[config.mk]
export PLATFORM = ihp-sg13g2
export DESIGN_NAME = pci_target_ctrl
export DESIGN_NICKNAME = d
export VERILOG_FILES = /design/src/rtl/pci_pkg.sv /design/src/rtl/pci_addr_decode.sv /design/src/rtl/pci_target_ctrl.sv
export SDC_FILE = /design/constraint.sdc
export NUM_CORES = 1
export LEC_CHECK = 0
export ABC_AREA = 1
export BUFFER_PORTS_ARGS = -buffer_cell sg13g2_buf_2
export CAP_MARGIN = 10
export CELL_PAD_IN_SITES_DETAIL_PLACEMENT = 0
export CELL_PAD_IN_SITES_GLOBAL_PLACEMENT = 1
export CORE_MARGIN = 20
export CORE_UTILIZATION = 32
export DETAILED_ROUTE_END_ITERATION = 8
export PLACE_DENSITY_LB_ADDON = 0.1
export REMOVE_ABC_BUFFERS = 1
export SYNTH_ARGS = -nofsm -noshare
export SYNTH_HDL_FRONTEND = slang
export SYNTH_SLANG_ARGS = --single-unit
[constraint.sdc]
create_clock -name CLK -period 4.8 [get_ports CLK]
set_input_delay 0.96 -clock CLK [delete_from_list [all_inputs] [get_ports CLK]]
set_output_delay 0.96 -clock CLK [all_outputs]
set_load 0.01 [all_outputs]
[src/rtl/pci_pkg.sv]
// Shared PCI target definitions: bus command codes and controller states.
// Used by pci_target_ctrl and pci_addr_decode.
package pci_pkg;

    localparam logic [3:0] CMD_MEM_READ  = 4'b0110;
    localparam logic [3:0] CMD_MEM_WRITE = 4'b0111;

    typedef enum logic [1:0] {
        IDLE = 2'd0,
        TURN = 2'd1,
        DATA = 2'd2,
        DISC = 2'd3
    } state_t;

endpackage

[src/rtl/pci_addr_decode.sv]
// Address-phase hit detection: 64-byte window match plus memory read/write
// command check.
module pci_addr_decode
    import pci_pkg::*;
#(
    parameter logic [31:0] BASE_ADDR = 32'h0000_1000
) (
    input  logic [31:0] address,
    input  logic [3:0]  command,
    output logic        hit
);

    logic unused_low;

    assign unused_low = ^address[5:0];

    assign hit = (address[31:6] == BASE_ADDR[31:6]) &&
                 ((command == CMD_MEM_READ) || (command == CMD_MEM_WRITE));

endmodule

[src/rtl/pci_target_ctrl.sv]
// PCI memory target controller: claims a BASE_ADDR window, bursts, disconnects
// at the window end. Define PCI_WAIT_STATE_EN to add one initial wait cycle.
module pci_target_ctrl
    import pci_pkg::*;
#(
    parameter logic [31:0] BASE_ADDR = 32'h0000_1000,
    parameter int          WIN_WORDS = 16
) (
    input  logic        CLK,
    input  logic        RST,
    input  logic        FRAME_N,
    input  logic        IRDY_N,
    input  logic [3:0]  CBE,
    input  logic [31:0] AD_IN,
    output logic        DEVSEL_N,
    output logic        TRDY_N,
    output logic        STOP_N,
    output logic        R_W,
    output logic [31:0] MEM_ADDR,
    output logic        MEM_WE,
    output logic        MEM_RE,
    output logic [3:0]  MEM_BE
);

    localparam int OFF_W = $clog2(WIN_WORDS);

`ifdef PCI_WAIT_STATE_EN
    localparam logic WAIT_EN = 1'b1;
`else
    localparam logic WAIT_EN = 1'b0;
`endif

    state_t      state, state_n;
    logic [31:0] addr_n;
    logic        rd, rd_n;
    logic        armed, armed_n;
    logic        wait_pend, wait_n;
    logic        hit;
    logic        abort;
    logic        last_word;

    pci_addr_decode #(
        .BASE_ADDR(BASE_ADDR)
    ) u_dec (
        .address(AD_IN),
        .command(CBE),
        .hit    (hit)
    );

    assign abort     = FRAME_N && IRDY_N;
    assign last_word = &MEM_ADDR[OFF_W+1:2];

    // armed drops after reset or a miss until the bus is seen idle again
    always_comb begin
        state_n  = state;
        addr_n   = MEM_ADDR;
        rd_n     = rd;
        armed_n  = armed;
        wait_n   = wait_pend;
        DEVSEL_N = 1'b1;
        TRDY_N   = 1'b1;
        STOP_N   = 1'b1;
        R_W      = 1'b0;
        MEM_WE   = 1'b0;
        MEM_RE   = 1'b0;
        MEM_BE   = 4'h0;
        unique case (state)
            IDLE: begin
                if (!armed) begin
                    armed_n = abort;
                end else if (!FRAME_N) begin
                    addr_n = {AD_IN[31:2], 2'b00};
                    rd_n   = (CBE == CMD_MEM_READ);
                    if (hit) begin
                        wait_n  = WAIT_EN;
                        state_n = (CBE == CMD_MEM_READ) ? TURN : DATA;
                    end else begin
                        armed_n = 1'b0;
                    end
                end
            end
            TURN: begin
                DEVSEL_N = 1'b0;
                R_W      = rd;
                state_n  = abort ? IDLE : DATA;
            end
            DATA: begin
                DEVSEL_N = 1'b0;
                R_W      = rd;
                if (!wait_pend) begin
                    TRDY_N = 1'b0;
                    MEM_RE = rd;
                    MEM_WE = !rd && !IRDY_N;
                    MEM_BE = ~CBE;
                end
                if (abort) begin
                    state_n = IDLE;
                end else if (wait_pend) begin
                    wait_n = 1'b0;
                end else if (!IRDY_N) begin
                    addr_n = MEM_ADDR + 32'd4;
                    if (FRAME_N)
                        state_n = IDLE;
                    else if (last_word)
                        state_n = DISC;
                end
            end
            DISC: begin
                DEVSEL_N = 1'b0;
                STOP_N   = 1'b0;
                R_W      = rd;
                if (FRAME_N)
                    state_n = IDLE;
            end
            default: state_n = IDLE;
        endcase
    end

    always_ff @(posedge CLK or posedge RST) begin
        if (RST) begin
            state     <= IDLE;
            MEM_ADDR  <= 32'h0;
            rd        <= 1'b0;
            armed     <= 1'b0;
            wait_pend <= 1'b0;
        end else begin
            state     <= state_n;
            MEM_ADDR  <= addr_n;
            rd        <= rd_n;
            armed     <= armed_n;
            wait_pend <= wait_n;
        end
    end

endmodule

==> results.toml, run 1 <==
[die]
initial_core_util_pct = 33.6
rows = 28
die_x_um = 151
die-area_um2 = 22800
die_y_um = 151
ios = 82
core-area_um2 = 11700
tapCellCount = 0

[drt]
wl_metal4_um = 158
routed_wl_mm = 9.61
dr_total_vias = 2175
wl_metal2_mm = 5.15
first_pass_iters = 4
drc_errors = 0
route.metal3.wl_mm = 4.30
wire_per_inst_um = 24.3
dr.first_iter.drc_count = 90
ant_nets = 0
vias_per_cell = 5.49

[clocking]
path_clk_slew_ps = 40
cts_tree = "done"
cts_resized = 0
root_buffer = "buf_4"
numCtsBuffers = 9
clkSinkCount = 34
cts_setup_buffers = 0
clockBufferDepth = 2
htree_levels = 3
worstSkewPairLatency_ps = 220
cts_hold_buf = 0

[setup_path]
worst_setup_path_end_kind = "register"
cp.arrival_ps = 2920
cpMostUsedCell = "nor3_2"
slowest_delay_ps = 320
crit_required_ps = 4910
cp_max_fo = 5
crit_type = "reg2reg"
crit_path_start_kind = "register"
critical-path-slowest-cell = "nand4_1"
crit_chain = "nand2_2 > nor3_2 > nand4_1 > nor3_2 > nand4_1 > nor3_2 > nand4_1 > nor3_2 > nand4_1 > nor3_2 > nand3_1 > nand2_1 > nand3_1 > nand2_1 > nand2_1"

[logic_synthesis]
ys_seq_elements = 34
avgSynthCellArea_um2 = 13.3
yosys_warnings = 1
synth.distinct_cells = 25
netlist.area_leader.share_pct = 42.2
synth_area_leaders = "dfrbpq_1, o21ai_1, a21oi_1, inv_1, nand2_1"
yosysSeqAreaShare_pct = 42.2
netlist_instances = 296
synth_largest_area_cell = "dfrbpq_1"
synth_area_um2 = 3950

[layout]
diodes = 0
drive_gt1_share_pct = 23.7
nets = 432
multi_input_area_um2 = 1840
ff_latch_area_um2 = 1670
fill_cells = 788
postLayoutCellArea_um2 = 4840
syn2layout_area_growth_pct = 22.6

[timing]
max_freq_mhz = 356
period_share_pct = 58.5
setup_viol = 0
slew-limit-headroom_pct = 87.8
slew_violations = 0
fin_tns_setup_ps = 0
finalHoldViolations = 0
tightest_slew_ps = 307
rsz0062_at_grt = "false"
fin_crit_ps = 2810
whs_ps = 289
drv_fanout = 0
clock_skew_ps = 4.69

[grt]
grt_pass1_wl_mm = 14.7
overflow = 0
antenna_found_initial = 0
grt_max_degree = 9
grt_pass1_vias = 2311
track_usage_pct = 5.90

[pwr]
finalPower_uw = 1130
peakVddDrop_mv = 3.70
leakagePower_uw = 0.443
power.density_nw_per_um2 = 233

[place]
numPortBuffers = 77
dpl-instance-area_um2 = 4670
dpl.hpwl_mm = 7.90
gp_congestion = 0.502

[job]
maxCapViolCount = 0

[worst_hold_path]
hold_class = "reg2reg"

[run_status]
status = "complete, no violations"
metrics by stage:
stage               utilization, %  cells  worst slack, ps
global route                  41.2    396             1680
detailed placement            39.8    381             1970
CTS                           41.2    396             1950
floorplan                        -    284             2550
finish                        41.2    396             1990
global placement              39.8    381             2050
power by group:
part           internal, µW  switching (µW)
sequential              539            68.0
clock                  72.4            72.4
combinational           160             215
total                   772             355
critical path, delay by kind of cell, from the launching register on:
family	cells	cell delay, ps
DFF	1	210
and+or+nand+nor	15	2480
cell families after synthesis:
kind of cell	after synthesis	share of synthesized area (%)
AOI/OAI and AO/OA	88	21.4
buffers and inverters	68	10.9
xor gates and xnor gates	14	5.15
DFF	34	42.2
other	1	0.184
and+or+nand+nor	91	20.1
path summary, 6_finish.rpt:
path,start,end,slack [ps],cells past startpoint
max in group asynchronous,RST,state[0],3160,4
worst min-delay path,armed,armed,290,2
min in group asynchronous,RST,MEM_ADDR[24],1080,2
worst max-delay path,MEM_ADDR[2],MEM_ADDR[31],1990,15
worst max register to register,MEM_ADDR[2],MEM_ADDR[31],1990,15
worst min register to register,armed,armed,290,2
state kept, by name (all words and copies together) (netlist names):
register	count
state	2
rd	1
MEM_ADDR	30
armed	1
final cells by class:
class	count	area share, %
flip-flops and latches	34	34.4
clock buffers	9	2.70
clock inverters	6	0.675
multi-input cells	193	38.1
tie cells	2	0.300
repair buffers	97	17.4
inverters	55	6.34
placed cells by master (no fill, tap or decap), types with 7 or more instances in the layout:
cell      Yosys  routed
a21o_1        7       7
a21oi_1      32      32
a22oi_1       9       9
buf_1         9      20
buf_2         0      77
buf_4         4       9
dfrbpq_1     34      34
inv_1        53      59
nand2_1      32      32
nand3_1       9       9
nand4_1       7       7
nor2_1       20      20
o21ai_1      39      39
xnor2_1      13      13
metal layers:
| layer | global-route usage [%] | part of all wire [%] | vias to the layer above |
|---|---|---|---|
| Metal1 | - | - | 1202 |
| Metal2 | 14.9 | 54 | 947 |
| Metal3 | 9.30 | 45 | 26 |
| Metal4 | 0 | 1.6 | 0 |
| Metal5 | 0 | 0 | - |
synth_stat cells, drive strengths merged:
| cell | count |
|---|---|
| a21o | 7 |
| a21oi | 32 |
| a221oi | 1 |
| a22oi | 9 |
| buf | 13 |
| dfrbpq | 34 |
| inv | 55 |
| nand2 | 33 |
| nand2b | 5 |
| nand3 | 9 |
| nand3b | 1 |
| nand4 | 7 |
| nor2 | 20 |
| nor2b | 1 |
| nor3 | 10 |
| nor4 | 5 |
| o21ai | 39 |
| tielo | 1 |
| xnor2 | 13 |
| xor2 | 1 |
Note: power is estimated with default switching activity, not from simulation.
==> run 2: changes to the inputs <==
==> constraint.sdc (replaced) <==
create_clock -name CLK -period 2.91 [get_ports CLK]
set_input_delay 0.582 -clock CLK [delete_from_list [all_inputs] [get_ports CLK]]
set_output_delay 0.582 -clock CLK [all_outputs]
set_load 0.01 [all_outputs]
==> run 2 against run 1 <==
Compared with the run above: worst hold slack better by 3.7 ps; core utilization is 0.19 points higher; first-iteration DRC count is 14% lower; critical path type unchanged; largest cell class unchanged.
==> results.toml, run 2 (synthesis results as in run 1) <==
[worst_hold_path]
hold_class = "reg2reg"
hold_path_depth = 2

[drt]
drc_errors = 0
wire_per_inst_um = 23.9
dr.first_iter.drc_count = 77
dr_total_vias = 2174
first_pass_iters = 4
routed_wl_mm = 9.54
ant_nets = 0
vias_per_cell = 5.45

[layout]
largest_register_ffs = 30
nets = 435
postLayoutCellArea_um2 = 4860
multi_input_area_um2 = 1840
layout_commonest_cell = "buf_2"
drive_gt1_share_pct = 23.6
largestRegisters = "MEM_ADDR (30), state (2)"
final_cell_mix = "buf_2, inv_1, o21ai_1, dfrbpq_1"
fin_util_pct = 41.4
regMostFlops = "MEM_ADDR"
syn2layout_area_growth_pct = 23.1
fill_cells = 777
ff_latch_area_um2 = 1670
diodes = 0

[timing]
clock_skew_ps = 5.23
tightest_slew_ps = 297
drv_fanout = 0
period_share_pct = 84.7
max_freq_mhz = 406
slew_violations = 0
whs_ps = 293
fin_crit_ps = 2470
finalHoldViolations = 0
setup_viol = 0
fin_tns_setup_ps = 0
rsz0062_at_grt = "false"
slew-limit-headroom_pct = 88.2

[place]
dpl.hpwl_mm = 7.88
numPortBuffers = 77
gp_congestion = 0.505
dpl-instance-area_um2 = 4700

[setup_path]
cpMostUsedCell = "nor3_2"
crit_required_ps = 3020
crit_type = "reg2reg"
worst-r2r-cell-count = 15
worst_setup_path_end_kind = "register"
crit_buf_inv = 0
cpLargestDelayFamily = "simple AND/OR/NAND/NOR gates"
slowest_delay_ps = 300
critical-path-slowest-cell = "nand4_1"
cp.arrival_ps = 2570
crit_chain = "nand2_2 > nor3_2 > nand4_1 > nor3_2 > nand4_1 > nor3_2 > nand4_1 > nor3_2 > nand4_1 > nor3_2 > nand3_1 > nand2_1 > nand3_1 > nand2_1 > nand2_1"
crit_cells = 15
crit_path_start_kind = "register"
cp_max_fo = 4

[clocking]
worstSkewPairLatency_ps = 220
clockBufferDepth = 2
cts_setup_buffers = 0
cts_hold_buf = 0
htree_levels = 3
clkSinkCount = 34
cts_tree = "done"
root_buffer = "buf_4"
path_clk_slew_ps = 40
cts_resized = 0
numCtsBuffers = 9

[pwr]
sw_frac_of_total_pct = 31.5
power.density_nw_per_um2 = 383
internal-power_uw = 1270
power_frac_comb_pct = 33.3
peakVddDrop_mv = 2.86
switchingPower_uw = 585
leakagePower_uw = 0.446
p_seq_share_pct = 53.8
clock_power_share_pct = 12.8

[run_status]
status = "complete, no violations"

[grt]
track_usage_pct = 5.83
grt_pass1_vias = 2324
overflow = 0
grt_pass1_wl_mm = 14.6
grt_max_degree = 9
antenna_found_initial = 0

[die]
core-area_um2 = 11700
initial_core_util_pct = 33.6
die_y_um = 151
die-area_um2 = 22800
die_x_um = 151
tapCellCount = 0
ios = 82
rows = 28

[job]
maxCapViolCount = 0
[run 2: cell types whose count changed in the layout (fill, tap and decap cells not counted)]
cell / delta
buf_1: +3
[run 2: path summary, 6_finish.rpt]
path	from	slack, ps	endpoint
hold / removal	armed	290	armed
min in group asynchronous	RST	690	MEM_ADDR[24]
setup / recovery	MEM_ADDR[2]	440	MEM_ADDR[31]
max in group asynchronous	RST	1660	MEM_ADDR[14]
setup reg to reg	MEM_ADDR[2]	440	MEM_ADDR[31]
hold reg to reg	armed	290	armed
[run 2: power groups by stage]
stage          Sequential (µW)  Clock, µW  Combinational, µW
3_3_place_gp              1010          0                631
3_5_place_dp              1010          0                632
6_report                  1000        239                620
4_1_cts                   1010        249                634
2_1_floorplan             1020          0                324
5_1_grt                   1020        269                701
[run 2: routing by layer]
metal	global-route usage, %	vias to the layer above	wire length [µm]
Metal1	-	1209	-
Metal2	14.5	947	5170
Metal3	9.39	18	4260
Metal4	0	0	114
Metal5	0	-	0
[run 2: layout make-up]
class | instances | share of cell area [%]
Clock inverter | 6 | 0.672
Multi-Input combinational cell | 193 | 37.9
Tie cell | 2 | 0.299
Inverter | 55 | 6.31
Sequential cell | 34 | 34.3
Clock buffer | 9 | 2.69
Timing Repair Buffer | 100 | 17.8
[run 2: stage by stage]
step / power [µW] / cells / worst slack, ps
6_report: 1860 / 399 / 445
3_3_place_gp: 1640 / 384 / 467
4_1_cts: 1890 / 399 / 405
2_1_floorplan: 1350 / 284 / 656
5_1_grt: 1990 / 399 / 133
3_5_place_dp: 1640 / 384 / 423
[run 2: worst register-to-register path, stage by stage, from the launching register on]
cell,delay [ps]
dfrbpq_1,210
nand2_2,80
nor3_2,130
nand4_1,210
nor3_2,160
nand4_1,300
nor3_2,190
nand4_1,180
nor3_2,150
nand4_1,200
nor3_2,180
nand3_1,140
nand2_1,60
nand3_1,70
nand2_1,40
nand2_1,40
==> run 3: changes to the inputs <==
==> constraint.sdc (replaced) <==
create_clock -name CLK -period 2.4 [get_ports CLK]
set_input_delay 0.48 -clock CLK [delete_from_list [all_inputs] [get_ports CLK]]
set_output_delay 0.48 -clock CLK [all_outputs]
set_load 0.01 [all_outputs]
==> run 3 against run 2 <==
Compared with the run above: wire length grew 3.9%; combinational power up 25%; final cell count grew 3.8%; core utilization increased by 1.1 points; critical path depth grew 2; non-clock buffer count increased by 15; cell area is 2.6% higher; sequential cell count unchanged; via count up 5.2%; setup slack lost 400 ps; largest cell class unchanged; worst hold slack improved by 1.5 ps; clock skew is 0.64 ps higher.
==> results.toml, run 3 (synthesis results as in run 1) <==
[job]
maxCapViolCount = 0

[grt]
overflow = 0
grt_max_degree = 9
antenna_found_initial = 0
track_usage_pct = 5.99
grt_pass1_wl_mm = 14.8
grt_pass1_vias = 2353

[layout]
final_cell_mix = "buf_2, inv_1, o21ai_1, buf_1"
fin_util_pct = 42.5
drive_gt1_share_pct = 24.4
largest_register_ffs = 30
layout_commonest_cell = "buf_2"
regMostFlops = "MEM_ADDR"
largestRegisters = "MEM_ADDR (30), state (2)"
diodes = 0
syn2layout_area_growth_pct = 26.3
final_cells = 414
nets = 450

[die]
tapCellCount = 0
die-area_um2 = 22800
die_x_um = 151
initial_core_util_pct = 33.6
rows = 28
ios = 82
core-area_um2 = 11700
die_y_um = 151

[drt]
wl_metal2_mm = 5.40
dr_total_vias = 2287
wl_metal4_um = 118
drc_errors = 0
first_pass_iters = 4
vias_per_cell = 5.52
route.metal3.wl_mm = 4.40
highest_layer = "Metal4"
ant_nets = 0
wire_per_inst_um = 24.0
dr.first_iter.drc_count = 125
routed_wl_mm = 9.92

[clocking]
root_buffer = "buf_4"
cts_hold_buf = 0
worstSkewPairLatency_ps = 230
clockBufferDepth = 2
cts_tree = "done"
htree_levels = 3
path_clk_slew_ps = 40
clkSinkCount = 34
numCtsBuffers = 9

[timing]
slew_violations = 0
period_share_pct = 98.0
finalHoldViolations = 0
max_freq_mhz = 425
fin_ws_ps = 47.9
clock_skew_ps = 5.86
tightest_slew_ps = 263
setup_viol = 0
drv_fanout = 0
fin_crit_ps = 2350
slew-limit-headroom_pct = 89.5
rsz0062_at_grt = "true"

[setup_path]
worst-r2r-cell-count = 17
crit_path_start_kind = "register"
crit_cells = 17
crit_type = "reg2reg"
cpMostUsedCell = "nor3_2"
crit_required_ps = 2500
crit_buf_inv = 3
cp.arrival_ps = 2450
cpLargestDelayFamily = "simple AND/OR/NAND/NOR gates"
worst_setup_path_end_kind = "register"
slowest_delay_ps = 200
cp_max_fo = 3
crit_chain = "nand2_2 > nor3_2 > nand4_1 > buf_2 > nor3_2 > nand4_1 > nor3_2 > nand4_1 > nor3_2 > nand4_1 > buf_2 > nor3_2 > buf_2 > nand2_1 > nand2b_1 > a21oi_1 > o21ai_1"
critical-path-slowest-cell = "dfrbpq_2"

[place]
numPortBuffers = 77
dpl.hpwl_mm = 7.96
pre_cts_slack_ps = 23.4
dp_cells = 386
gp_congestion = 0.502

[worst_hold_path]
hold_path_depth = 2
hold_class = "reg2reg"

[pwr]
peakVddDrop_mv = 5.84
leakagePower_uw = 0.434
finalPower_uw = 2280
power.density_nw_per_um2 = 458

[run_status]
status = "complete, no violations"
-- run 3: cell count changes in the layout (fill, tap and decap cells not counted), sizes merged --
cell,before,now
buf,109,124
-- run 3: final cells by class --
type / count / area (µm²)
inverters: 55 / 307
multi-input cells: 193 / 1850
flip-flops and latches: 34 / 1670
tie cells: 2 / 14.5
repair buffers: 115 / 980
clock inverters: 6 / 32.7
clock buffers: 9 / 131
fillers: 798 / 6750
-- run 3: per-stage QoR --
step	hold slack [ps]	cell area, µm²	setup TNS, ps
3_5_place_dp	282	4710	0
2_1_floorplan	265	3830	0
6_report	294	4990	0
3_3_place_gp	280	4710	0
4_1_cts	295	4870	0
5_1_grt	311	4990	-347
-- run 3: routing by layer --
layer   GRT usage [%]  up-vias
Metal4              0        0
Metal1              -     1233
Metal5              0        -
Metal2           15.1     1022
Metal3           9.50       32
-- run 3: path summary, 6_finish.rpt --
path | from | to | slack (ps)
setup / recovery | MEM_ADDR[2] | MEM_ADDR[30] | 50
hold / removal | armed | armed | 290
setup reg to reg | MEM_ADDR[2] | MEM_ADDR[30] | 50
hold reg to reg | armed | armed | 290
max in group asynchronous | RST | MEM_ADDR[11] | 1280
min in group asynchronous | RST | MEM_ADDR[23] | 580
-- run 3: timing repair --
action / in CTS / in global routing
gates resized for setup: 0 / 5
endpoints found under the setup margin: 0 / 7
setup buffers: 0 / 13
-- run 3: power breakdown --
part	internal, µW	total, µW	switching, µW
clock network	145	294	149
logic	335	772	436
registers	1080	1210	134
total	1560	2280	720
-- run 3: worst reg2reg max path: stages, from the launching register on --
cell,delay (ps)
dfrbpq_2,200
nand2_2,70
nor3_2,130
nand4_1,140
buf_2,120
nor3_2,120
nand4_1,190
nor3_2,160
nand4_1,200
nor3_2,170
nand4_1,130
buf_2,110
nor3_2,130
buf_2,110
nand2_1,50
nand2b_1,40
a21oi_1,70
o21ai_1,80
